This design was run with modified .lib files in place of the original ASAP7 PDK's. Gate delays, capacitances and power were changed (see the excerpt below), so these are not the results of the original ASAP7. The PDK's .lef, .gds and wire RC files are unchanged.

**src/rtl/fetch_unit_pkg.sv**
```systemverilog
// ============================================================================
// Module  : fetch_unit_pkg
// Purpose : Shared jump-kind encodings, nop constant and fetch-address window
//           for the fetch stage.
// Revision: 1.0  initial release
// ============================================================================
`default_nettype none

package fetch_unit_pkg;

    typedef enum logic [1:0] {
        JSEL_NONE = 2'b00,
        JSEL_J    = 2'b01,
        JSEL_JR   = 2'b10,
        JSEL_RSVD = 2'b11
    } jsel_e;

    localparam logic [31:0] C_NOP_INSTR    = 32'h0000_0000;
    localparam logic [31:0] C_FETCH_ADDR_LO = 32'h0000_3000;
    localparam logic [31:0] C_FETCH_ADDR_HI = 32'h0000_6FFC;

endpackage

`default_nettype wire

```
**src/rtl/fetch_unit_npc.sv**
```systemverilog
// ============================================================================
// Module  : npc
// Purpose : Next-PC selection, priority jr > j > taken branch > sequential.
// Revision: 1.0  initial release
// ============================================================================
`default_nettype none

module npc
    import fetch_unit_pkg::*;
(
    input  logic [31:0] f_pc_i,
    input  logic [31:0] d_pc_i,
    input  logic [25:0] d_instr_idx_i,
    input  logic        d_is_branch_i,
    input  jsel_e       d_jsel_i,
    input  logic [31:0] d_rd1_i,
    output logic [31:0] npc_o
);

    logic [31:0] w_seq;
    logic [31:0] w_br;
    logic [31:0] w_jmp;

    always_comb begin
        w_seq = f_pc_i + 32'd4;
        // Branch offset is relative to the delay-slot address, wrapping mod 2^32.
        w_br  = d_pc_i + 32'd4 + {{14{d_instr_idx_i[15]}}, d_instr_idx_i[15:0], 2'b00};
        w_jmp = {d_pc_i[31:28], d_instr_idx_i, 2'b00};

        if (d_jsel_i == JSEL_JR) begin
            npc_o = d_rd1_i;
        end else if (d_jsel_i == JSEL_J) begin
            npc_o = w_jmp;
        end else if (d_is_branch_i) begin
            npc_o = w_br;
        end else begin
            npc_o = w_seq;
        end
    end

endmodule

`default_nettype wire

```
**src/rtl/fetch_unit.sv**
```systemverilog
// ============================================================================
// Module  : fetch_unit
// Purpose : PC register and F/D pipeline register with one-delay-slot redirect.
//           Optional macro FETCH_ADDR_CHECK_EN adds the D_excAdEL fetch check.
// Revision: 1.0  initial release
// ============================================================================
`default_nettype none

module fetch_unit
    import fetch_unit_pkg::*;
#(
    parameter logic [31:0] RESET_PC = 32'h0000_3000
) (
    input  logic        clk,
    input  logic        reset,
    input  logic        stall,
    input  logic        D_isBranch,
    input  logic        D_flush,
    input  logic [1:0]  D_jSel,
    input  logic [31:0] D_RD1,
    input  logic [31:0] F_Instr,
    output logic [31:0] F_PC,
    output logic [31:0] D_Instr,
    output logic [31:0] D_PC
`ifdef FETCH_ADDR_CHECK_EN
    ,
    output logic        D_excAdEL
`endif
);

    logic [31:0] pc_q,    pc_d;
    logic [31:0] instr_q, instr_d;
    logic [31:0] dpc_q,   dpc_d;
    logic [31:0] w_npc;
    logic        w_bad_addr;

    npc u_npc (
        .f_pc_i        (pc_q),
        .d_pc_i        (dpc_q),
        .d_instr_idx_i (instr_q[25:0]),
        .d_is_branch_i (D_isBranch),
        .d_jsel_i      (jsel_e'(D_jSel)),
        .d_rd1_i       (D_RD1),
        .npc_o         (w_npc)
    );

`ifdef FETCH_ADDR_CHECK_EN
    logic exc_q, exc_d;

    assign w_bad_addr = (pc_q[1:0] != 2'b00) || (pc_q < C_FETCH_ADDR_LO) || (pc_q > C_FETCH_ADDR_HI);
`else
    assign w_bad_addr = 1'b0;
`endif

    always_comb begin
        pc_d    = pc_q;
        instr_d = instr_q;
        dpc_d   = dpc_q;
        if (!stall) begin
            pc_d  = w_npc;
            dpc_d = pc_q;
            // Annul and bad fetch both replace the captured word with a nop.
            instr_d = (D_flush || w_bad_addr) ? C_NOP_INSTR : F_Instr;
        end
    end

    always_ff @(posedge clk or posedge reset) begin
        if (reset) begin
            pc_q    <= RESET_PC;
            instr_q <= 32'h0000_0000;
            dpc_q   <= 32'h0000_0000;
        end else begin
            pc_q    <= pc_d;
            instr_q <= instr_d;
            dpc_q   <= dpc_d;
        end
    end

`ifdef FETCH_ADDR_CHECK_EN
    always_comb begin
        exc_d = exc_q;
        if (!stall) begin
            exc_d = w_bad_addr && !D_flush;
        end
    end

    always_ff @(posedge clk or posedge reset) begin
        if (reset) begin
            exc_q <= 1'b0;
        end else begin
            exc_q <= exc_d;
        end
    end

    assign D_excAdEL = exc_q;
`endif

    assign F_PC    = pc_q;
    assign D_Instr = instr_q;
    assign D_PC    = dpc_q;

endmodule

`default_nettype wire

```
**config.mk**
```make
export PLATFORM = asap7
export DESIGN_NAME = fetch_unit
export DESIGN_NICKNAME = d
export VERILOG_FILES = /design/src/rtl/fetch_unit_pkg.sv /design/src/rtl/fetch_unit_npc.sv /design/src/rtl/fetch_unit.sv
export SDC_FILE = /design/constraint.sdc
export NUM_CORES = 1
export LEC_CHECK = 0
export BUFFER_PORTS_ARGS = -buffer_cell BUFx4_ASAP7_75t_R
export CORE_UTILIZATION = 45
export CORNER = TC
export DETAILED_ROUTE_END_ITERATION = 8
export HOLD_SLACK_MARGIN = 15.0
export PLACE_DENSITY = 0.71
export SLEW_MARGIN = 20
export SYNTH_ARGS = -nofsm -noshare
export SYNTH_HDL_FRONTEND = slang
export SYNTH_SLANG_ARGS = --single-unit
export TC_NLDM_LIB_FILES = /design/modified/asap7sc7p5t_AO_RVT_TT_nldm_211120.lib /design/modified/asap7sc7p5t_INVBUF_RVT_TT_nldm_220122.lib /design/modified/asap7sc7p5t_OA_RVT_TT_nldm_211120.lib /design/modified/asap7sc7p5t_SIMPLE_RVT_TT_nldm_211120.lib /design/modified/asap7sc7p5t_SEQ_RVT_TT_nldm_220123.lib
```
**constraint.sdc**
```tcl
# times in ps, capacitances in fF
create_clock -name clk -period 762 [get_ports clk]
set_input_delay 152.4 -clock clk [delete_from_list [all_inputs] [get_ports clk]]
set_output_delay 152.4 -clock clk [all_outputs]
set_load 2 [all_outputs]
```
**asap7_excerpts/config.mk**
```make
# Excerpt of asap7/config.mk
# The design's config.mk overrides what is set with ?=.
export DONT_USE_CELLS          = *x1p*_ASAP7* *xp*_ASAP7*
export DONT_USE_CELLS          += SDF* ICG*
export IO_PLACER_H             ?= M4
export IO_PLACER_V             ?= M5
export MIN_ROUTING_LAYER       ?= M2
export MIN_CLK_ROUTING_LAYER   ?= M4
export MAX_ROUTING_LAYER       ?= M7
```
**asap7_excerpts/tech.lef**
```lef
# Excerpt of asap7/lef/asap7_tech_1x_201209.lef
LAYER M1
  TYPE ROUTING ;
  DIRECTION VERTICAL ;
  PITCH 0.036 ;
  WIDTH 0.018 ;
END M1
LAYER M2
  TYPE ROUTING ;
  DIRECTION HORIZONTAL ;
  WIDTH 0.018 ;
  PITCH 0.045 0.036 ;
END M2
LAYER M3
  TYPE ROUTING ;
  DIRECTION VERTICAL ;
  PITCH 0.036 ;
  WIDTH 0.018 ;
END M3
LAYER M4
  TYPE ROUTING ;
  DIRECTION HORIZONTAL ;
  PITCH 0.048 ;
  WIDTH 0.024 ;
END M4
LAYER M5
  TYPE ROUTING ;
  DIRECTION VERTICAL ;
  PITCH 0.048 ;
  WIDTH 0.024 ;
END M5
LAYER M6
  TYPE ROUTING ;
  DIRECTION HORIZONTAL ;
  PITCH 0.064 ;
  WIDTH 0.032 ;
END M6
LAYER M7
  TYPE ROUTING ;
  DIRECTION VERTICAL ;
  PITCH 0.064 ;
  WIDTH 0.032 ;
  TYPE ROUTING ;
  DIRECTION VERTICAL ;
END M7
# Excerpt of asap7/lef/asap7sc7p5t_28_R_1x_220121a.lef
SITE asap7sc7p5t
  CLASS CORE ;
  SIZE 0.054 BY 0.270 ;
END asap7sc7p5t
```
**asap7_excerpts/setRC.tcl**
```tcl
# Excerpt of asap7/setRC.tcl
# Resistance in kohm and capacitance in fF, per um of wire. Final timing uses extracted values instead.
set_layer_rc -layer M2 -resistance 4.62311E-02 -capacitance 1.84542E-01
set_layer_rc -layer M3 -resistance 3.63251E-02 -capacitance 1.53955E-01
set_layer_rc -layer M4 -resistance 2.03083E-02 -capacitance 1.89434E-01
set_layer_rc -layer M5 -resistance 1.93005E-02 -capacitance 1.71593E-01
set_layer_rc -layer M6 -resistance 1.18619E-02 -capacitance 1.76146E-01
set_layer_rc -layer M7 -resistance 1.25311E-02 -capacitance 1.47030E-01
set_wire_rc -signal -resistance 3.23151E-02 -capacitance 1.73323E-01
set_wire_rc -clock -resistance 5.13971E-02 -capacitance 1.44549E-01
```
**asap7_excerpts/modified/cells.lib**
```liberty
/* modified .lib (not the original values) */
/* Excerpt of the modified library that the flow read. It holds, for a selection of cell families,
   the type with the most instances after synthesis (run 1). It also covers part of the worst setup
   path after synthesis (run 1). Some of that path's arcs have their delay table, with only the
   index points near the path's slews and loads. Where several tables fit an arc's edges, the
   slowest sets its delay; tables that set no delay on this path are left out. Further tables are
   examples, with their first few index points only. All files have the units and conditions of the
   first. Other cells, attributes and tables are omitted. */
/* /design/modified/asap7sc7p5t_AO_RVT_TT_nldm_211120.lib (modified) */
library (asap7sc7p5t_AO_RVT_TT_nldm_211120) {
  delay_model : table_lookup;
  capacitive_load_unit (1,ff);
  leakage_power_unit : "1pW";
  time_unit : "1ps";
  voltage_unit : "1V";
  input_threshold_pct_fall : 50;
  input_threshold_pct_rise : 50;
  nom_voltage : 0.7;
  output_threshold_pct_fall : 50;
  output_threshold_pct_rise : 50;
  slew_lower_threshold_pct_fall : 10;
  slew_lower_threshold_pct_rise : 10;
  slew_upper_threshold_pct_fall : 90;
  slew_upper_threshold_pct_rise : 90;
  lu_table_template (delay_template_7x7_x1) {
    variable_1 : input_net_transition;
    variable_2 : total_output_net_capacitance;
  }
  cell (AO21x1_ASAP7_75t_R) {
    area : 0.08748;
    leakage_power () {
      value : 212.333;
    }
    pin (Y) {
      direction : output;
      function : "(A1 * A2) + (B)";
    }
    pin (A1) {
      direction : input;
      capacitance : 0.783995;
      rise_capacitance : 0.783995;
      fall_capacitance : 0.771945;
    }
    pin (A2) {
      direction : input;
      capacitance : 0.803728;
      rise_capacitance : 0.803728;
      fall_capacitance : 0.80315;
    }
    pin (B) {
      direction : input;
      capacitance : 0.804739;
      rise_capacitance : 0.795959;
      fall_capacitance : 0.804739;
    }
  }
  cell (AO32x1_ASAP7_75t_R) {
    area : 0.11664;
    pin (Y) {
      direction : output;
      function : "(A1 * A2 * A3) + (B1 * B2)";
      timing () {
        related_pin : "A1";
        timing_sense : positive_unate;
        timing_type : combinational;
        when : "(A2 * A3 * B1 * !B2)";
        cell_fall (delay_template_7x7_x1) {
          index_1 ("20, 40, 80");
          index_2 ("1.44, 2.88, 5.76");
          values ( \
            "43.188, 50.442, 63.2714", \
            "49.3088, 56.5869, 69.503", \
            "58.7037, 66.2976, 79.4633" \
          );
        }
      }
    }
    pin (A1) {
      direction : input;
      capacitance : 0.708383;
      rise_capacitance : 0.702901;
      fall_capacitance : 0.708383;
    }
    pin (A2) {
      direction : input;
      capacitance : 0.58779;
      rise_capacitance : 0.58779;
      fall_capacitance : 0.582587;
    }
    pin (A3) {
      direction : input;
      capacitance : 0.656111;
      rise_capacitance : 0.656111;
      fall_capacitance : 0.650082;
    }
    pin (B1) {
      direction : input;
      capacitance : 0.624702;
      rise_capacitance : 0.624702;
      fall_capacitance : 0.624682;
    }
    pin (B2) {
      direction : input;
      capacitance : 0.565598;
      rise_capacitance : 0.565598;
      fall_capacitance : 0.557618;
    }
  }
}
/* /design/modified/asap7sc7p5t_INVBUF_RVT_TT_nldm_220122.lib (modified) */
library (asap7sc7p5t_INVBUF_RVT_TT_nldm_211120) {
  lu_table_template (delay_template_7x7_x1) {
    variable_1 : input_net_transition;
    variable_2 : total_output_net_capacitance;
  }
  cell (BUFx2_ASAP7_75t_R) {
    area : 0.0729;
    leakage_power () {
      value : 242.838;
    }
    pin (Y) {
      direction : output;
      function : "A";
      timing () {
        related_pin : "A";
        timing_sense : positive_unate;
        timing_type : combinational;
        cell_rise (delay_template_7x7_x1) {
          index_1 ("5, 10");
          index_2 ("1.44, 2.88");
          values ( \
            "31.5359, 37.7102", \
            "34.8463, 40.8909" \
          );
        }
      }
    }
    pin (A) {
      direction : input;
      capacitance : 0.550307;
      rise_capacitance : 0.550307;
      fall_capacitance : 0.550257;
    }
  }
  cell (INVx1_ASAP7_75t_R) {
    area : 0.04374;
    leakage_power () {
      value : 67.5296;
    }
    pin (Y) {
      direction : output;
      function : "!A";
      timing () {
        related_pin : "A";
        timing_sense : negative_unate;
        timing_type : combinational;
        cell_fall (delay_template_7x7_x1) {
          index_1 ("40, 80, 160");
          index_2 ("0.72, 1.44");
          values ( \
            "14.4632, 19.4266", \
            "18.9197, 25.8525", \
            "24.5452, 34.0504" \
          );
        }
      }
    }
    pin (A) {
      direction : input;
      capacitance : 0.60133;
      rise_capacitance : 0.60133;
      fall_capacitance : 0.601058;
    }
  }
}
/* /design/modified/asap7sc7p5t_OA_RVT_TT_nldm_211120.lib (modified) */
library (asap7sc7p5t_OA_RVT_TT_nldm_211120) {
  lu_table_template (delay_template_7x7_x1) {
    variable_1 : input_net_transition;
    variable_2 : total_output_net_capacitance;
  }
  power_lut_template (power_template_7x7_x1) {
    variable_1 : input_transition_time;
    variable_2 : total_output_net_capacitance;
  }
  cell (OA211x2_ASAP7_75t_R) {
    area : 0.11664;
    pin (Y) {
      direction : output;
      function : "(A1 * B * C) + (A2 * B * C)";
      timing () {
        related_pin : "A1";
        timing_sense : positive_unate;
        timing_type : combinational;
        cell_fall (delay_template_7x7_x1) {
          index_1 ("20, 40, 80");
          index_2 ("1.44, 2.88");
          values ( \
            "57.099, 63.5024", \
            "65.1465, 71.4668", \
            "78.4023, 85.0832" \
          );
        }
      }
    }
    pin (A1) {
      direction : input;
      capacitance : 0.517378;
      rise_capacitance : 0.51211;
      fall_capacitance : 0.517378;
    }
    pin (A2) {
      direction : input;
      capacitance : 0.547922;
      rise_capacitance : 0.54765;
      fall_capacitance : 0.547922;
    }
    pin (B) {
      direction : input;
      capacitance : 0.417441;
      rise_capacitance : 0.417441;
      fall_capacitance : 0.410802;
    }
    pin (C) {
      direction : input;
      capacitance : 0.428721;
      rise_capacitance : 0.428721;
      fall_capacitance : 0.419607;
    }
  }
  cell (OA21x2_ASAP7_75t_R) {
    area : 0.10206;
    leakage_power () {
      value : 154.705;
    }
    pin (Y) {
      direction : output;
      function : "(A1 * B) + (A2 * B)";
      internal_power () {
        related_pin : "B";
        when : "(!A1 * A2)";
        rise_power (power_template_7x7_x1) {
          index_1 ("5, 10, 20");
          index_2 ("1.44, 2.88");
          values ( \
            "0.308938, 0.323867", \
            "0.302351, 0.316831", \
            "0.294908, 0.301612" \
          );
        }
      }
    }
    pin (A1) {
      direction : input;
      capacitance : 0.587965;
      rise_capacitance : 0.579974;
      fall_capacitance : 0.587965;
    }
    pin (A2) {
      direction : input;
      capacitance : 0.619984;
      rise_capacitance : 0.618959;
      fall_capacitance : 0.619984;
    }
    pin (B) {
      direction : input;
      capacitance : 0.607013;
      rise_capacitance : 0.607013;
      fall_capacitance : 0.599018;
    }
  }
}
/* /design/modified/asap7sc7p5t_SIMPLE_RVT_TT_nldm_211120.lib (modified) */
library (asap7sc7p5t_SIMPLE_RVT_TT_nldm_211120) {
  lu_table_template (delay_template_7x7_x1) {
    variable_1 : input_net_transition;
    variable_2 : total_output_net_capacitance;
  }
  power_lut_template (power_template_7x7_x1) {
    variable_1 : input_transition_time;
    variable_2 : total_output_net_capacitance;
  }
  cell (AND3x1_ASAP7_75t_R) {
    area : 0.08748;
    leakage_power () {
      value : 107.813;
    }
    pin (Y) {
      direction : output;
      function : "(A * B * C)";
      timing () {
        related_pin : "A";
        timing_sense : positive_unate;
        timing_type : combinational;
        cell_rise (delay_template_7x7_x1) {
          index_1 ("5, 10");
          index_2 ("0.72, 1.44");
          values ( \
            "29.5693, 34.6756", \
            "31.3187, 36.4887" \
          );
        }
      }
    }
    pin (A) {
      direction : input;
      capacitance : 0.60155;
      rise_capacitance : 0.600884;
      fall_capacitance : 0.60155;
    }
    pin (B) {
      direction : input;
      capacitance : 0.564075;
      rise_capacitance : 0.564075;
      fall_capacitance : 0.551923;
    }
    pin (C) {
      direction : input;
      capacitance : 0.563336;
      rise_capacitance : 0.563336;
      fall_capacitance : 0.550063;
    }
  }
  cell (FAx1_ASAP7_75t_R) {
    area : 0.20412;
    pin (CON) {
      direction : output;
      function : "(!A * !B) + (!A * !CI) + (!B * !CI)";
      timing () {
        related_pin : "B";
        timing_sense : negative_unate;
        timing_type : combinational;
        when : "(!A * CI)";
        cell_rise (delay_template_7x7_x1) {
          index_1 ("20, 40");
          index_2 ("0.72, 1.44, 2.88");
          values ( \
            "42.2876, 52.1778, 71.3758", \
            "52.7468, 62.8134, 82.0141" \
          );
        }
      }
    }
    pin (SN) {
      direction : output;
      function : "(A * B * !CI) + (A * !B * CI) + (!A * B * CI) + (!A * !B * !CI)";
    }
    pin (A) {
      direction : input;
      capacitance : 2.26543;
      rise_capacitance : 2.26088;
      fall_capacitance : 2.26543;
    }
    pin (B) {
      direction : input;
      capacitance : 2.47592;
      rise_capacitance : 2.47487;
      fall_capacitance : 2.47592;
    }
    pin (CI) {
      direction : input;
      capacitance : 1.85313;
      rise_capacitance : 1.85045;
      fall_capacitance : 1.85313;
    }
  }
  cell (MAJx2_ASAP7_75t_R) {
    area : 0.13122;
    leakage_power () {
      value : 304.794;
    }
    pin (Y) {
      direction : output;
      function : "(A * B) + (A * C) + (B * C)";
    }
    pin (A) {
      direction : input;
      capacitance : 0.741046;
      rise_capacitance : 0.740595;
      fall_capacitance : 0.741046;
    }
    pin (B) {
      direction : input;
      capacitance : 1.39836;
      rise_capacitance : 1.38727;
      fall_capacitance : 1.39836;
    }
    pin (C) {
      direction : input;
      capacitance : 1.18917;
      rise_capacitance : 1.18917;
      fall_capacitance : 1.18814;
    }
  }
  cell (NAND2x1_ASAP7_75t_R) {
    area : 0.08748;
    leakage_power () {
      value : 84.849;
    }
    pin (Y) {
      direction : output;
      function : "(!A) + (!B)";
      timing () {
        related_pin : "A";
        timing_sense : negative_unate;
        timing_type : combinational;
        cell_rise (delay_template_7x7_x1) {
          index_1 ("5, 10");
          index_2 ("0.72, 1.44, 2.88");
          values ( \
            "19.1976, 24.6814, 35.3772", \
            "22.3711, 28.0349, 38.695" \
          );
        }
      }
    }
    pin (A) {
      direction : input;
      capacitance : 0.950576;
      rise_capacitance : 0.950576;
      fall_capacitance : 0.915812;
    }
    pin (B) {
      direction : input;
      capacitance : 0.950718;
      rise_capacitance : 0.949289;
      fall_capacitance : 0.950718;
    }
  }
  cell (NOR2x1_ASAP7_75t_R) {
    area : 0.08748;
    leakage_power () {
      value : 78.7803;
    }
    pin (Y) {
      direction : output;
      function : "(!A * !B)";
      timing () {
        related_pin : "A";
        timing_sense : negative_unate;
        timing_type : combinational;
        cell_rise (delay_template_7x7_x1) {
          index_1 ("5, 10, 20");
          index_2 ("0.72, 1.44, 2.88");
          values ( \
            "11.965, 15.582, 22.7076", \
            "13.9035, 17.549, 24.7116", \
            "16.9811, 21.0377, 28.2387" \
          );
        }
      }
    }
    pin (A) {
      direction : input;
      capacitance : 1.02139;
      rise_capacitance : 0.983018;
      fall_capacitance : 1.02139;
    }
    pin (B) {
      direction : input;
      capacitance : 1.03752;
      rise_capacitance : 1.03752;
      fall_capacitance : 1.035;
    }
  }
  cell (OR3x1_ASAP7_75t_R) {
    area : 0.08748;
    leakage_power () {
      value : 109.653;
    }
    pin (Y) {
      direction : output;
      function : "(A) + (B) + (C)";
      timing () {
        related_pin : "A";
        timing_sense : positive_unate;
        timing_type : combinational;
        cell_rise (delay_template_7x7_x1) {
          index_1 ("5, 10, 20");
          index_2 ("0.72, 1.44, 2.88");
          values ( \
            "14.5021, 17.8378, 24.177", \
            "16.3286, 19.658, 26.0072", \
            "19.4624, 22.7999, 29.156" \
          );
        }
      }
    }
    pin (A) {
      direction : input;
      capacitance : 0.591509;
      rise_capacitance : 0.591509;
      fall_capacitance : 0.589412;
    }
    pin (B) {
      direction : input;
      capacitance : 0.553062;
      rise_capacitance : 0.541743;
      fall_capacitance : 0.553062;
    }
    pin (C) {
      direction : input;
      capacitance : 0.553348;
      rise_capacitance : 0.540973;
      fall_capacitance : 0.553348;
    }
  }
  cell (TIEHIx1_ASAP7_75t_R) {
    area : 0.04374;
    leakage_power () {
      value : 0.832991;
    }
    pin (H) {
      direction : output;
      function : "1";
    }
  }
  cell (XNOR2x2_ASAP7_75t_R) {
    area : 0.16038;
    leakage_power () {
      value : 191.595;
    }
    pin (Y) {
      direction : output;
      function : "(A * B) + (!A * !B)";
      timing () {
        related_pin : "A";
        timing_sense : negative_unate;
        timing_type : combinational;
        when : "!B";
        cell_rise (delay_template_7x7_x1) {
          index_1 ("20, 40, 80");
          index_2 ("1.44, 2.88");
          values ( \
            "41.6684, 45.8667", \
            "46.8697, 51.0804", \
            "54.1315, 58.3275" \
          );
        }
      }
      internal_power () {
        related_pin : "B";
        when : "!A";
        rise_power (power_template_7x7_x1) {
          index_1 ("5, 10, 20");
          index_2 ("1.44, 2.88");
          values ( \
            "0.778609, 0.791071", \
            "0.772314, 0.78426", \
            "0.763044, 0.77499" \
          );
        }
      }
    }
    pin (A) {
      direction : input;
      capacitance : 1.01156;
      rise_capacitance : 1.00713;
      fall_capacitance : 1.01156;
    }
    pin (B) {
      direction : input;
      capacitance : 0.977962;
      rise_capacitance : 0.977962;
      fall_capacitance : 0.869201;
    }
  }
}
/* /design/modified/asap7sc7p5t_SEQ_RVT_TT_nldm_220123.lib (modified) */
library (asap7sc7p5t_SEQ_RVT_TT_nldm_220123) {
  lu_table_template (delay_template_7x7) {
    variable_1 : input_net_transition;
    variable_2 : total_output_net_capacitance;
  }
  power_lut_template (passive_power_template_7x1) {
    variable_1 : input_transition_time;
  }
  cell (DFFASRHQNx1_ASAP7_75t_R) {
    area : 0.37908;
    leakage_power () {
      value : 248.157;
    }
    pin (QN) {
      direction : output;
      function : "IQN";
      timing () {
        related_pin : "CLK";
        timing_sense : non_unate;
        timing_type : rising_edge;
        cell_fall (delay_template_7x7) {
          index_1 ("5, 10, 20");
          index_2 ("2.88, 5.76");
          values ( \
            "85.3644, 102.42", \
            "87.5607, 104.616", \
            "91.8289, 108.887" \
          );
        }
      }
    }
    pin (CLK) {
      direction : input;
      capacitance : 0.652688;
      rise_capacitance : 0.652688;
      fall_capacitance : 0.650145;
      internal_power () {
        when : "(!D * !RESETN * !SETN * !QN)";
        rise_power (passive_power_template_7x1) {
          index_1 ("5, 10, 20");
          values ( \
            "0.320417, 0.31693, 0.311074" \
          );
        }
      }
    }
    pin (D) {
      direction : input;
      capacitance : 0.791967;
      rise_capacitance : 0.791967;
      fall_capacitance : 0.787845;
    }
    pin (RESETN) {
      direction : input;
      capacitance : 1.0431;
      rise_capacitance : 1.0431;
      fall_capacitance : 1.03963;
    }
    pin (SETN) {
      direction : input;
      capacitance : 1.52202;
      rise_capacitance : 1.51891;
      fall_capacitance : 1.52202;
    }
    ff (IQN,IQNN) {
      clear : "!SETN";
      clocked_on : "CLK";
      next_state : "!D";
      preset : "!RESETN";
    }
  }
}
```
Results with the modified .lib:
[Cells and area after synthesis (run 1), for the excerpt's cell types]
Cells by type
  INVx1: count 115, area of all instances 5.030 um^2
  DFFASRHQNx1: count 96, area of all instances 36.392 um^2
  XNOR2x2: count 65, area of all instances 10.425 um^2
  NAND2x1: count 64, area of all instances 5.599 um^2
  OA21x2: count 62, area of all instances 6.328 um^2
  BUFx2: count 54, area of all instances 3.937 um^2
  AO21x1: count 48, area of all instances 4.199 um^2
  OR3x1: count 39, area of all instances 3.412 um^2
  AND3x1: count 35, area of all instances 3.062 um^2
  NOR2x1: count 28, area of all instances 2.449 um^2
  OA211x2: count 15, area of all instances 1.750 um^2
  MAJx2: count 6, area of all instances 0.787 um^2
  AO32x1: count 6, area of all instances 0.700 um^2
  FAx1: count 1, area of all instances 0.204 um^2
  TIEHIx1: count 1, area of all instances 0.044 um^2
  other types (26): count 260, area of all instances 32.324 um^2
  all cells: count 895, area of all instances 116.640 um^2

[Worst setup path after synthesis (run 1), arc by arc]
No wires, ideal clock.
Start of the path
  path kind: reg-to-reg
  clock arrival at the launching flip-flop: 0.0 ps
Arc by arc
  DFFASRHQNx1: timing arc CLK to QN, edges rise to fall, input slew 0.0 ps, fanout 6, load capacitance 4.58 fF, cell delay 93.2 ps, output arrival 93.2 ps
  XNOR2x2: timing arc A to Y, edges fall to rise, input slew 62.2 ps, fanout 2, load capacitance 2.58 fF, cell delay 54.2 ps, output arrival 147.5 ps
  AOI21x1: timing arc B to Y, edges rise to fall, input slew 23.3 ps, fanout 1, load capacitance 2.48 fF, cell delay 21.9 ps, output arrival 169.4 ps
  FAx1: timing arc B to CON, edges fall to rise, input slew 37.1 ps, fanout 2, load capacitance 1.61 fF, cell delay 63.5 ps, output arrival 232.8 ps
  INVx1: timing arc A to Y, edges rise to fall, input slew 86.1 ps, fanout 1, load capacitance 0.71 fF, cell delay 19.2 ps, output arrival 252.1 ps
  AO32x1: timing arc A1 to Y, edges fall to fall, input slew 23.2 ps, fanout 3, load capacitance 2.20 fF, cell delay 48.0 ps, output arrival 300.1 ps
  AO221x1: timing arc B2 to Y, edges fall to fall, input slew 27.4 ps, fanout 3, load capacitance 2.56 fF, cell delay 53.8 ps, output arrival 353.8 ps
  AO21x1: timing arc A2 to Y, edges fall to fall, input slew 31.1 ps, fanout 5, load capacitance 5.23 fF, cell delay 54.3 ps, output arrival 408.1 ps
  AO31x2: timing arc A2 to Y, edges fall to fall, input slew 49.9 ps, fanout 4, load capacitance 3.16 fF, cell delay 41.6 ps, output arrival 449.7 ps
  AO221x1: timing arc A2 to Y, edges fall to fall, input slew 19.8 ps, fanout 2, load capacitance 2.10 fF, cell delay 50.2 ps, output arrival 499.9 ps
  OA211x2: timing arc A1 to Y, edges fall to fall, input slew 27.4 ps, fanout 1, load capacitance 1.58 fF, cell delay 60.7 ps, output arrival 560.6 ps
  AOI22x1: timing arc B2 to Y, edges fall to rise, input slew 27.0 ps, fanout 1, load capacitance 0.79 fF, cell delay 22.4 ps, output arrival 582.9 ps
At the end point
  arrival: 582.9 ps
  required time: 732.7 ps
  path slack: 149.7 ps

Results with the modified .lib:
==> flow_metrics.tcl, run 1 <==
set metrics [dict create \
    rows 59 \
    dpl-instance-area_um2 137 \
    detail_route.vias_per_cell 7.65 \
    critPathArrivalTime_ps 794 \
    synthTopCellsByArea "DFFASRHQNx1 31%, XNOR2x2 8.9%, OA21x2 5.4%" \
    yosys.cell_types.count 41 \
    cp-end-kind "flip-flop" \
    grt_max_degree 64 \
    die_area_um2 328 \
    route.m3.wl_mm 1.43 \
    hp-class "in2reg" \
    endpoint "F_PC[31]$_DFFE_PP0N_" \
    ant_nets 0 \
    vias 9485 \
    cts_tree "built" \
    synthesis.area_um2 117 \
    fin_crit_sh_pct 88.7 \
    synth-simple-area-share_pct 20.4 \
    wirelength_mm 2.98 \
    cts_root_buf "BUFx4" \
    finalHoldViolCount 0 \
    worst-path-max-fanout 6 \
    slew_headroom_pct 24.5 \
    cts_setup_buffers 0 \
    synth-seq-cells 96 \
    core_um2 255 \
    hold_buffers 0 \
    fin_area_um2 142 \
    cts-resized-gates 0 \
    numCtsBuffers 9 \
    synth_fa_ha_area_share_pct 0.850 \
    reg2reg_to "F_PC[31]$_DFFE_PP0N_" \
    power_density_nw_per_um2 5620 \
    port_buffers 166 \
    clk_pin_slew_ps 82 \
    clockBufferDepth 2 \
    rr_worst_depth 11 \
    finalPower_mw 0.796 \
    wire_per_inst_um 2.40 \
    drcViolationCount 0 \
    rsz0062_at_grt "false" \
    yosys.area_share.xor_xnor_pct 11.3 \
    grt_pass1_wl_mm 4.52 \
    die_h_um 18.1 \
    antenna_cells 0 \
    crit_start "D_PC[3]$_DFFE_PP0N_" \
    wl_m2_mm 1.15 \
    synth_area_per_cell_um2 0.130 \
    place_congestion 0.580 \
    synthCells 895 \
    total_leakage_power_nw 128 \
    r2r_start "D_PC[3]$_DFFE_PP0N_" \
    ir_drop_mv 1.83 \
    synth_comb_area_leader "compound AO/OA/AOI/OAI gates" \
    r2r_slack_ps 86 \
    multiInputGateArea_um2 70.3 \
    yosys.area.top_type "DFFASRHQNx1" \
    ys.warnings.count 1 \
    clk_latency_ps 149 \
    synth_compound_area_share_pct 27.7 \
    fillers 1428 \
    nets 1189 \
    htreeDepth 3 \
    slew_violations 0 \
    wl_m4_um 298 \
    seq_area_um2 36.4 \
    fmax_ghz 1.48 \
    dp.final_hpwl_mm 2.26 \
    syn2layout_area_growth_pct 21.5 \
    start_util_pct 45.7 \
    drtPass1Iterations 4 \
    synth_flop_cell "DFFASRHQNx1" \
    criticalPathCategory "reg2reg" \
    die_x_um 18.1 \
    grt_usage_pct 10.8 \
    start_kind "flip-flop" \
    drt_iter0_markers 257 \
    period_needed_ps 676 \
    gr-total-overflow 0 \
    finalSetupTns_ps 0 \
    fin_skew_ps 16.7 \
    required_ps 880 \
    yosysSeqAreaShare_pct 31.2 \
    worst_slew_pin_slew_ps 241 \
    cts.sink_count 96 \
    dr.max_layer_used "M5" \
    cap_violations 0 \
    drive_gt1_share_pct 39.0 \
    setup_violations 0 \
    async_flop_share_pct 100 \
    io_pins 167 \
    status "complete, no violations" \
    grt_pass1_vias 8443 \
    synth_top_area_share_pct 31.2 \
]
[layout by cell type (no fill, tap or decap), types with 33 or more instances in the layout]
master and instances:
XNOR2x2 65, AO21x1 48, OR3x1 39, TIEHIx1 96, INVx1 114, AO22x1 33, DFFASRHQNx1 96, AND3x1 35
OA21x2 62, BUFx4 174, NAND2x1 64
[layer usage]
metal	track usage (%)	vias up
M1	-	3456
M2	26.6	5324
M3	21.1	600
M4	2.52	105
M5	2.89	0
M6	0	0
M7	0	-
[per-stage QoR]
stage / setup WS [ps] / hold WS, ps / std cells / utilization, %
finish: 85.8 / 38.3 / 1240 / 55.5
global route: 65.3 / 29.4 / 1240 / 55.5
detailed placement: 109 / 88.6 / 1221 / 53.8
global placement: 115 / 87.2 / 1221 / 53.8
CTS: 90.0 / 36.8 / 1237 / 55.1
floorplan: 10.0 / 83.2 / 990 / -
[report_power, final]
group / switching (mW) / total (mW) / internal (mW)
registers: 0.0417 / 0.225 / 0.183
logic: 0.168 / 0.424 / 0.256
clock network: 0.0789 / 0.148 / 0.0687
total: 0.289 / 0.796 / 0.507
[Yosys cell counts (21+ instances only)]
| library cell | instances |
|---|---|
| BUFx2 | 54 |
| AO221x1 | 31 |
| OR2x2 | 21 |
| AND3x1 | 35 |
| OA21x2 | 62 |
| DFFASRHQNx1 | 96 |
| AO21x1 | 48 |
| AND2x2 | 32 |
| AO22x1 | 33 |
| XNOR2x2 | 65 |
| INVx1 | 115 |
| OR3x1 | 39 |
| OAI21x1 | 22 |
| NAND2x1 | 64 |
| NOR2x1 | 28 |
[sequential cells by signal, indices dropped and copies added (netlist names)]
signal and count:
D_Instr 32, D_PC 32, F_PC 32
[worst min-delay path by stage]
stage / startpoint / end / cells past startpoint
2_1_floorplan: F_PC[5]$_DFFE_PP0N_ / F_PC[5]$_DFFE_PP0N_ / 1
3_3_place_gp: F_PC[5]$_DFFE_PP0N_ / F_PC[5]$_DFFE_PP0N_ / 1
3_5_place_dp: F_PC[5]$_DFFE_PP0N_ / F_PC[5]$_DFFE_PP0N_ / 1
4_1_cts: F_Instr[27] / D_Instr[27]$_DFFE_PP0N_ / 2
5_1_grt: F_Instr[27] / D_Instr[27]$_DFFE_PP0N_ / 2
6_report: F_Instr[28] / D_Instr[28]$_DFFE_PP0N_ / 2
[area by class of cell]
| cell class | count | area share (%) |
|---|---|---|
| Clock buffer | 11 | 1.27 |
| Clock inverter | 5 | 1.07 |
| Inverter | 116 | 3.62 |
| Multi-Input combinational cell | 618 | 49.6 |
| Sequential cell | 96 | 25.7 |
| Tap cell | 118 | 2.43 |
| Tie cell | 96 | 2.96 |
| Timing Repair Buffer | 180 | 13.4 |
[worst max-delay path: stages, from the launching register on]
cell	delay, ps
DFFASRHQNx1	122
XNOR2x2	55
AOI21x1	22
FAx1	71
INVx1	21
AO32x1	51
AO221x1	57
AO21x1	58
AO31x2	45
AO221x1	53
OA211x2	62
AOI22x1	25
[cell families (layout without fill, tap and decap cells)]
group | count (synthesis) | in the layout
AOI/OAI and AO/OA | 268 | 268
xor gates and xnor gates | 82 | 82
adders and majority gates | 7 | 7
buffers and inverters | 180 | 312
DFF | 96 | 96
other | 1 | 96
and+or+nand+nor | 261 | 261
(Power assumes the default switching activity.)
==> inputs of run 2 (changes only) <==
--- a/config.mk
+++ b/config.mk
@@ -6,11 +6,11 @@
 export NUM_CORES = 1
 export LEC_CHECK = 0
 export BUFFER_PORTS_ARGS = -buffer_cell BUFx4_ASAP7_75t_R
-export CORE_UTILIZATION = 45
+export CORE_UTILIZATION = 52
 export CORNER = TC
 export DETAILED_ROUTE_END_ITERATION = 8
 export HOLD_SLACK_MARGIN = 15.0
-export PLACE_DENSITY = 0.71
+export PLACE_DENSITY = 0.79
 export SLEW_MARGIN = 20
 export SYNTH_ARGS = -nofsm -noshare
 export SYNTH_HDL_FRONTEND = slang
Results with the modified .lib:
==> flow_metrics.tcl, run 2 (synthesized netlist as in run 1, its figures left out) <==
set metrics [dict create \
    gr-total-overflow 0 \
    seq_area_um2 36.4 \
    hp-class "in2reg" \
    total_leakage_power_nw 126 \
    port_buffers 166 \
    drtPass1Iterations 4 \
    start_kind "flip-flop" \
    clk_latency_ps 144 \
    syn2layout_area_growth_pct 20.5 \
    grt_max_degree 66 \
    crit_chain "XNOR2x2, AOI21x1, FAx1, INVx1, AO32x1, AO221x1, AO21x1, AO31x2, AO221x1, OA211x2, AOI22x1" \
    worst-path-max-fanout 6 \
    period_needed_ps 672 \
    criticalPathCategory "reg2reg" \
    cts-resized-gates 0 \
    wl_m4_um 370 \
    final_cell_count_no_fill 1229 \
    setup_violations 0 \
    drcViolationCount 0 \
    drt_iter0_markers 249 \
    numCtsBuffers 9 \
    ant_nets 0 \
    die_x_um 17.0 \
    clk_pin_slew_ps 74 \
    core_um2 221 \
    cp-end-kind "flip-flop" \
    slew_violations 0 \
    crit_start "D_PC[3]$_DFFE_PP0N_" \
    grt_pass1_vias 8509 \
    cts_setup_buffers 0 \
    start_util_pct 52.7 \
    cts.sink_count 96 \
    dp.final_hpwl_mm 2.17 \
    rows 55 \
    wl_m2_mm 1.04 \
    hold_buffers 0 \
    htreeDepth 3 \
    wirelength_mm 2.88 \
    vias 9543 \
    clockBufferDepth 2 \
    critPathArrivalTime_ps 789 \
    place_congestion 0.606 \
    io_pins 167 \
    rsz0062_at_grt "false" \
    route.m3.wl_mm 1.37 \
    dpl.cell_count 1213 \
    hold_start "F_Instr[23]" \
    detail_route.vias_per_cell 7.76 \
    status "complete, no violations" \
    crit_top_cell "AO221x1" \
    ir_drop_mv 1.90 \
    critPathSlowestCell "DFFASRHQNx1" \
    nets 1186 \
    grt_pass1_wl_mm 4.44 \
    grt_usage_pct 12.0 \
    worst_slew_pin_slew_ps 274 \
    final_cell_mix "174 x BUFx4, 114 x INVx1, 96 x DFFASRHQNx1, 96 x TIEHIx1, 65 x XNOR2x2" \
    cts_tree "built" \
    wire_per_inst_um 2.34 \
    finalSetupTns_ps 0 \
    fmax_ghz 1.49 \
    required_ps 879 \
    multiInputGateArea_um2 70.3 \
    die_h_um 17.0 \
    drive_gt1_share_pct 38.9 \
    fin_skew_ps 13.3 \
    fin_crit_sh_pct 88.2 \
    cap_violations 0 \
    die_area_um2 288 \
    finalHoldViolCount 0 \
    cts_root_buf "BUFx4" \
    final_common_cell "BUFx4" \
    r2r_start "D_PC[3]$_DFFE_PP0N_" \
    power_density_nw_per_um2 5630 \
    antenna_cells 0 \
    max_stage_delay_ps 119 \
    whs_ps 43.8 \
    slew_headroom_pct 14.4 \
    fillers 1212 \
]
run 2: layout make-up:
cell class	instances	area share [%]
Clock buffer	12	1.42
Multi-Input combinational cell	618	50.0
Sequential cell	96	25.9
Clock inverter	4	0.913
Tap cell	110	2.28
Inverter	116	3.65
Timing Repair Buffer	177	12.9
Tie cell	96	2.99
run 2: worst paths after layout:
path	slack, ps	cells past startpoint	to
worst max-delay path	90	11	F_PC[31]$_DFFE_PP0N_
worst min-delay path	44	2	D_Instr[23]$_DFFE_PP0N_
worst max register to register	90	11	F_PC[31]$_DFFE_PP0N_
worst min register to register	86	1	F_PC[5]$_DFFE_PP0N_
max in group asynchronous	512	3	F_PC[21]$_DFFE_PP0N_
min in group asynchronous	48	2	D_Instr[26]$_DFFE_PP0N_
run 2: layer usage:
layer | global-route usage, % | share of wire (%) | vias up
M2 | 29.2 | 36 | 5224
M1 | - | - | 3449
M6 | 0 | 0 | 0
M5 | 3.11 | 3.4 | 0
M7 | 0 | 0 | -
M4 | 2.94 | 13 | 112
M3 | 23.6 | 48 | 758
run 2: power breakdown:
part           internal (mW)  leakage [nW]  switching (mW)
Clock                 0.0711          6.03          0.0735
Combinational          0.254           105           0.168
Sequential             0.183          14.6          0.0418
run 2: metrics by stage:
step,setup WS (ps),area [um2],utilization (%),total power [mW]
4_1_cts,92.2,141,63.5,0.791
3_5_place_dp,107,137,62.0,0.650
5_1_grt,69.7,141,63.5,0.812
3_3_place_gp,114,137,62.0,0.647
2_1_floorplan,10.0,121,-,0.569
6_report,89.8,141,63.5,0.791
run 2: critical path: cells and delay by family, from the launching register on:
| kind | cells | cell delay (ps) |
|---|---|---|
| AOI/OAI and AO/OA | 8 | 375 |
| xor gates and xnor gates | 1 | 56 |
| adders and majority gates | 1 | 73 |
| buffers and inverters | 1 | 20 |
| DFF | 1 | 119 |
==> inputs of run 3 (changes only) <==
--- a/config.mk
+++ b/config.mk
@@ -5,10 +5,11 @@
 export SDC_FILE = /design/constraint.sdc
 export NUM_CORES = 1
 export LEC_CHECK = 0
-export BUFFER_PORTS_ARGS = -buffer_cell BUFx4_ASAP7_75t_R
-export CORE_UTILIZATION = 52
+export CORE_MARGIN = 2
+export CORE_UTILIZATION = 58
 export CORNER = TC
 export DETAILED_ROUTE_END_ITERATION = 8
+export DONT_BUFFER_PORTS = 1
 export HOLD_SLACK_MARGIN = 15.0
 export PLACE_DENSITY = 0.79
 export SLEW_MARGIN = 20
Results with the modified .lib:
==> flow_metrics.tcl, run 3 (synthesized netlist as in run 1, its figures left out) <==
set metrics [dict create \
    drive_gt1_share_pct 31.3 \
    htreeDepth 3 \
    seq_area_um2 36.4 \
    io_pins 167 \
    clk_latency_ps 147 \
    wirelength_mm 3.01 \
    worst-path-max-fanout 6 \
    die_area_um2 331 \
    port_buffers 0 \
    reg2reg_to "F_PC[31]$_DFFE_PP0N_" \
    r2r_slack_ps 80 \
    total_leakage_power_nw 92.5 \
    hp-class "in2reg" \
    slew_violations 0 \
    drtPass1Iterations 4 \
    finalHoldViolCount 0 \
    max_stage_delay_ps 121 \
    hold_buffers 42 \
    rows 51 \
    drcViolationCount 0 \
    power_density_nw_per_um2 5740 \
    cts_root_buf "BUFx4" \
    grt_pass1_wl_mm 4.45 \
    status "complete, no violations" \
    die_x_um 18.2 \
    period_needed_ps 682 \
    endpoint "F_PC[31]$_DFFE_PP0N_" \
    slew_headroom_pct 23.1 \
    cts-resized-gates 0 \
    dpl-instance-area_um2 120 \
    fin_skew_ps 14.5 \
    fin_area_um2 126 \
    fmax_ghz 1.47 \
    multiInputGateArea_um2 70.3 \
    critical_path_buf_inv_count 1 \
    clockBufferDepth 2 \
    setup_violations 0 \
    die_h_um 18.2 \
    cpLargestDelayFamily "compound AO/OA/AOI/OAI gates" \
    dp.final_hpwl_mm 2.24 \
    critPathArrivalTime_ps 801 \
    grt_pass1_vias 7862 \
    cts.sink_count 96 \
    final_common_cell "INVx1" \
    r2r_start "D_PC[3]$_DFFE_PP0N_" \
    nets 1063 \
    criticalPathCategory "reg2reg" \
    start_kind "flip-flop" \
    ant_nets 0 \
    place_congestion 0.582 \
    cap_violations 0 \
    grt_usage_pct 10.6 \
    start_util_pct 60.1 \
    ir_drop_mv 1.87 \
    rsz0062_at_grt "false" \
    worst_slew_pin_slew_ps 246 \
    cts_tree "built" \
    fillers 1053 \
    crit_start "D_PC[3]$_DFFE_PP0N_" \
    clk_pin_slew_ps 78 \
    antenna_cells 0 \
    crit_chain "XNOR2x2, AOI21x1, FAx1, INVx1, AO32x1, AO221x1, AO21x1, AO31x2, AO221x1, OA211x2, AOI22x1" \
    required_ps 881 \
    cp-end-kind "flip-flop" \
    wire_per_inst_um 2.74 \
    cts_setup_buffers 0 \
    gr-total-overflow 0 \
    detail_route.vias_per_cell 8.27 \
    rr_worst_depth 11 \
    crit_cells 11 \
    syn2layout_area_growth_pct 8.20 \
    numCtsBuffers 9 \
    grt_max_degree 134 \
    critPathSlowestCell "DFFASRHQNx1" \
    fin_crit_sh_pct 89.5 \
    core_um2 194 \
    final_cell_mix "114 x INVx1, 96 x DFFASRHQNx1, 96 x TIEHIx1" \
    vias 9081 \
    crit_top_cell "AO221x1" \
    finalSetupTns_ps 0 \
    drt_iter0_markers 223 \
]
[run 3: changes by cell type in the layout (fill, tap and decap cells not counted), sizes merged]
cell  delta
BUF    -125
INV      +2
[run 3: metrics by stage]
step                      power [mW]  worst slack (ps)  hold WS (ps)  util (%)  std cells
after global placement         0.586               115          88.0      61.7       1035
after CTS                      0.722              86.6          15.4      64.9       1095
after global routing           0.744              62.3          16.2      65.0       1098
after detailed placement       0.589               107          89.7      61.8       1037
after floorplan                0.569              10.0          83.2         -        990
final                          0.725              80.2          21.4      65.0       1098
[run 3: per-layer routing]
metal,vias to the layer above,track usage [%],wire [um]
M7,-,0,0
M6,0,0,3
M5,4,3.94,184
M4,119,4.37,434
M3,779,20.5,1380
M2,4975,23.3,1000
M1,3204,-,-
[run 3: worst min path at each step]
stage | from | end | cells past startpoint
after floorplan | F_PC[5]$_DFFE_PP0N_ | F_PC[5]$_DFFE_PP0N_ | 1
after global placement | F_PC[5]$_DFFE_PP0N_ | F_PC[5]$_DFFE_PP0N_ | 1
after detailed placement | F_PC[5]$_DFFE_PP0N_ | F_PC[5]$_DFFE_PP0N_ | 1
after CTS | stall | D_Instr[25]$_DFFE_PP0N_ | 1
after global routing | D_flush | D_Instr[30]$_DFFE_PP0N_ | 3
final | D_RD1[25] | F_PC[25]$_DFFE_PP0N_ | 2
[run 3: final cells by class]
type | count | share of cell area [%]
Multi-Input combinational cell | 618 | 55.7
Sequential cell | 96 | 28.8
Inverter | 116 | 4.07
Timing Repair Buffer | 54 | 3.36
Tie cell | 96 | 3.33
Tap cell | 102 | 2.36
Clock inverter | 6 | 1.27
Clock buffer | 10 | 1.07
[run 3: report_power, final]
group	internal [mW]	switching [mW]	total, mW
Sequential	0.183	0.0418	0.225
Combinational	0.209	0.159	0.367
Clock	0.0546	0.0777	0.132
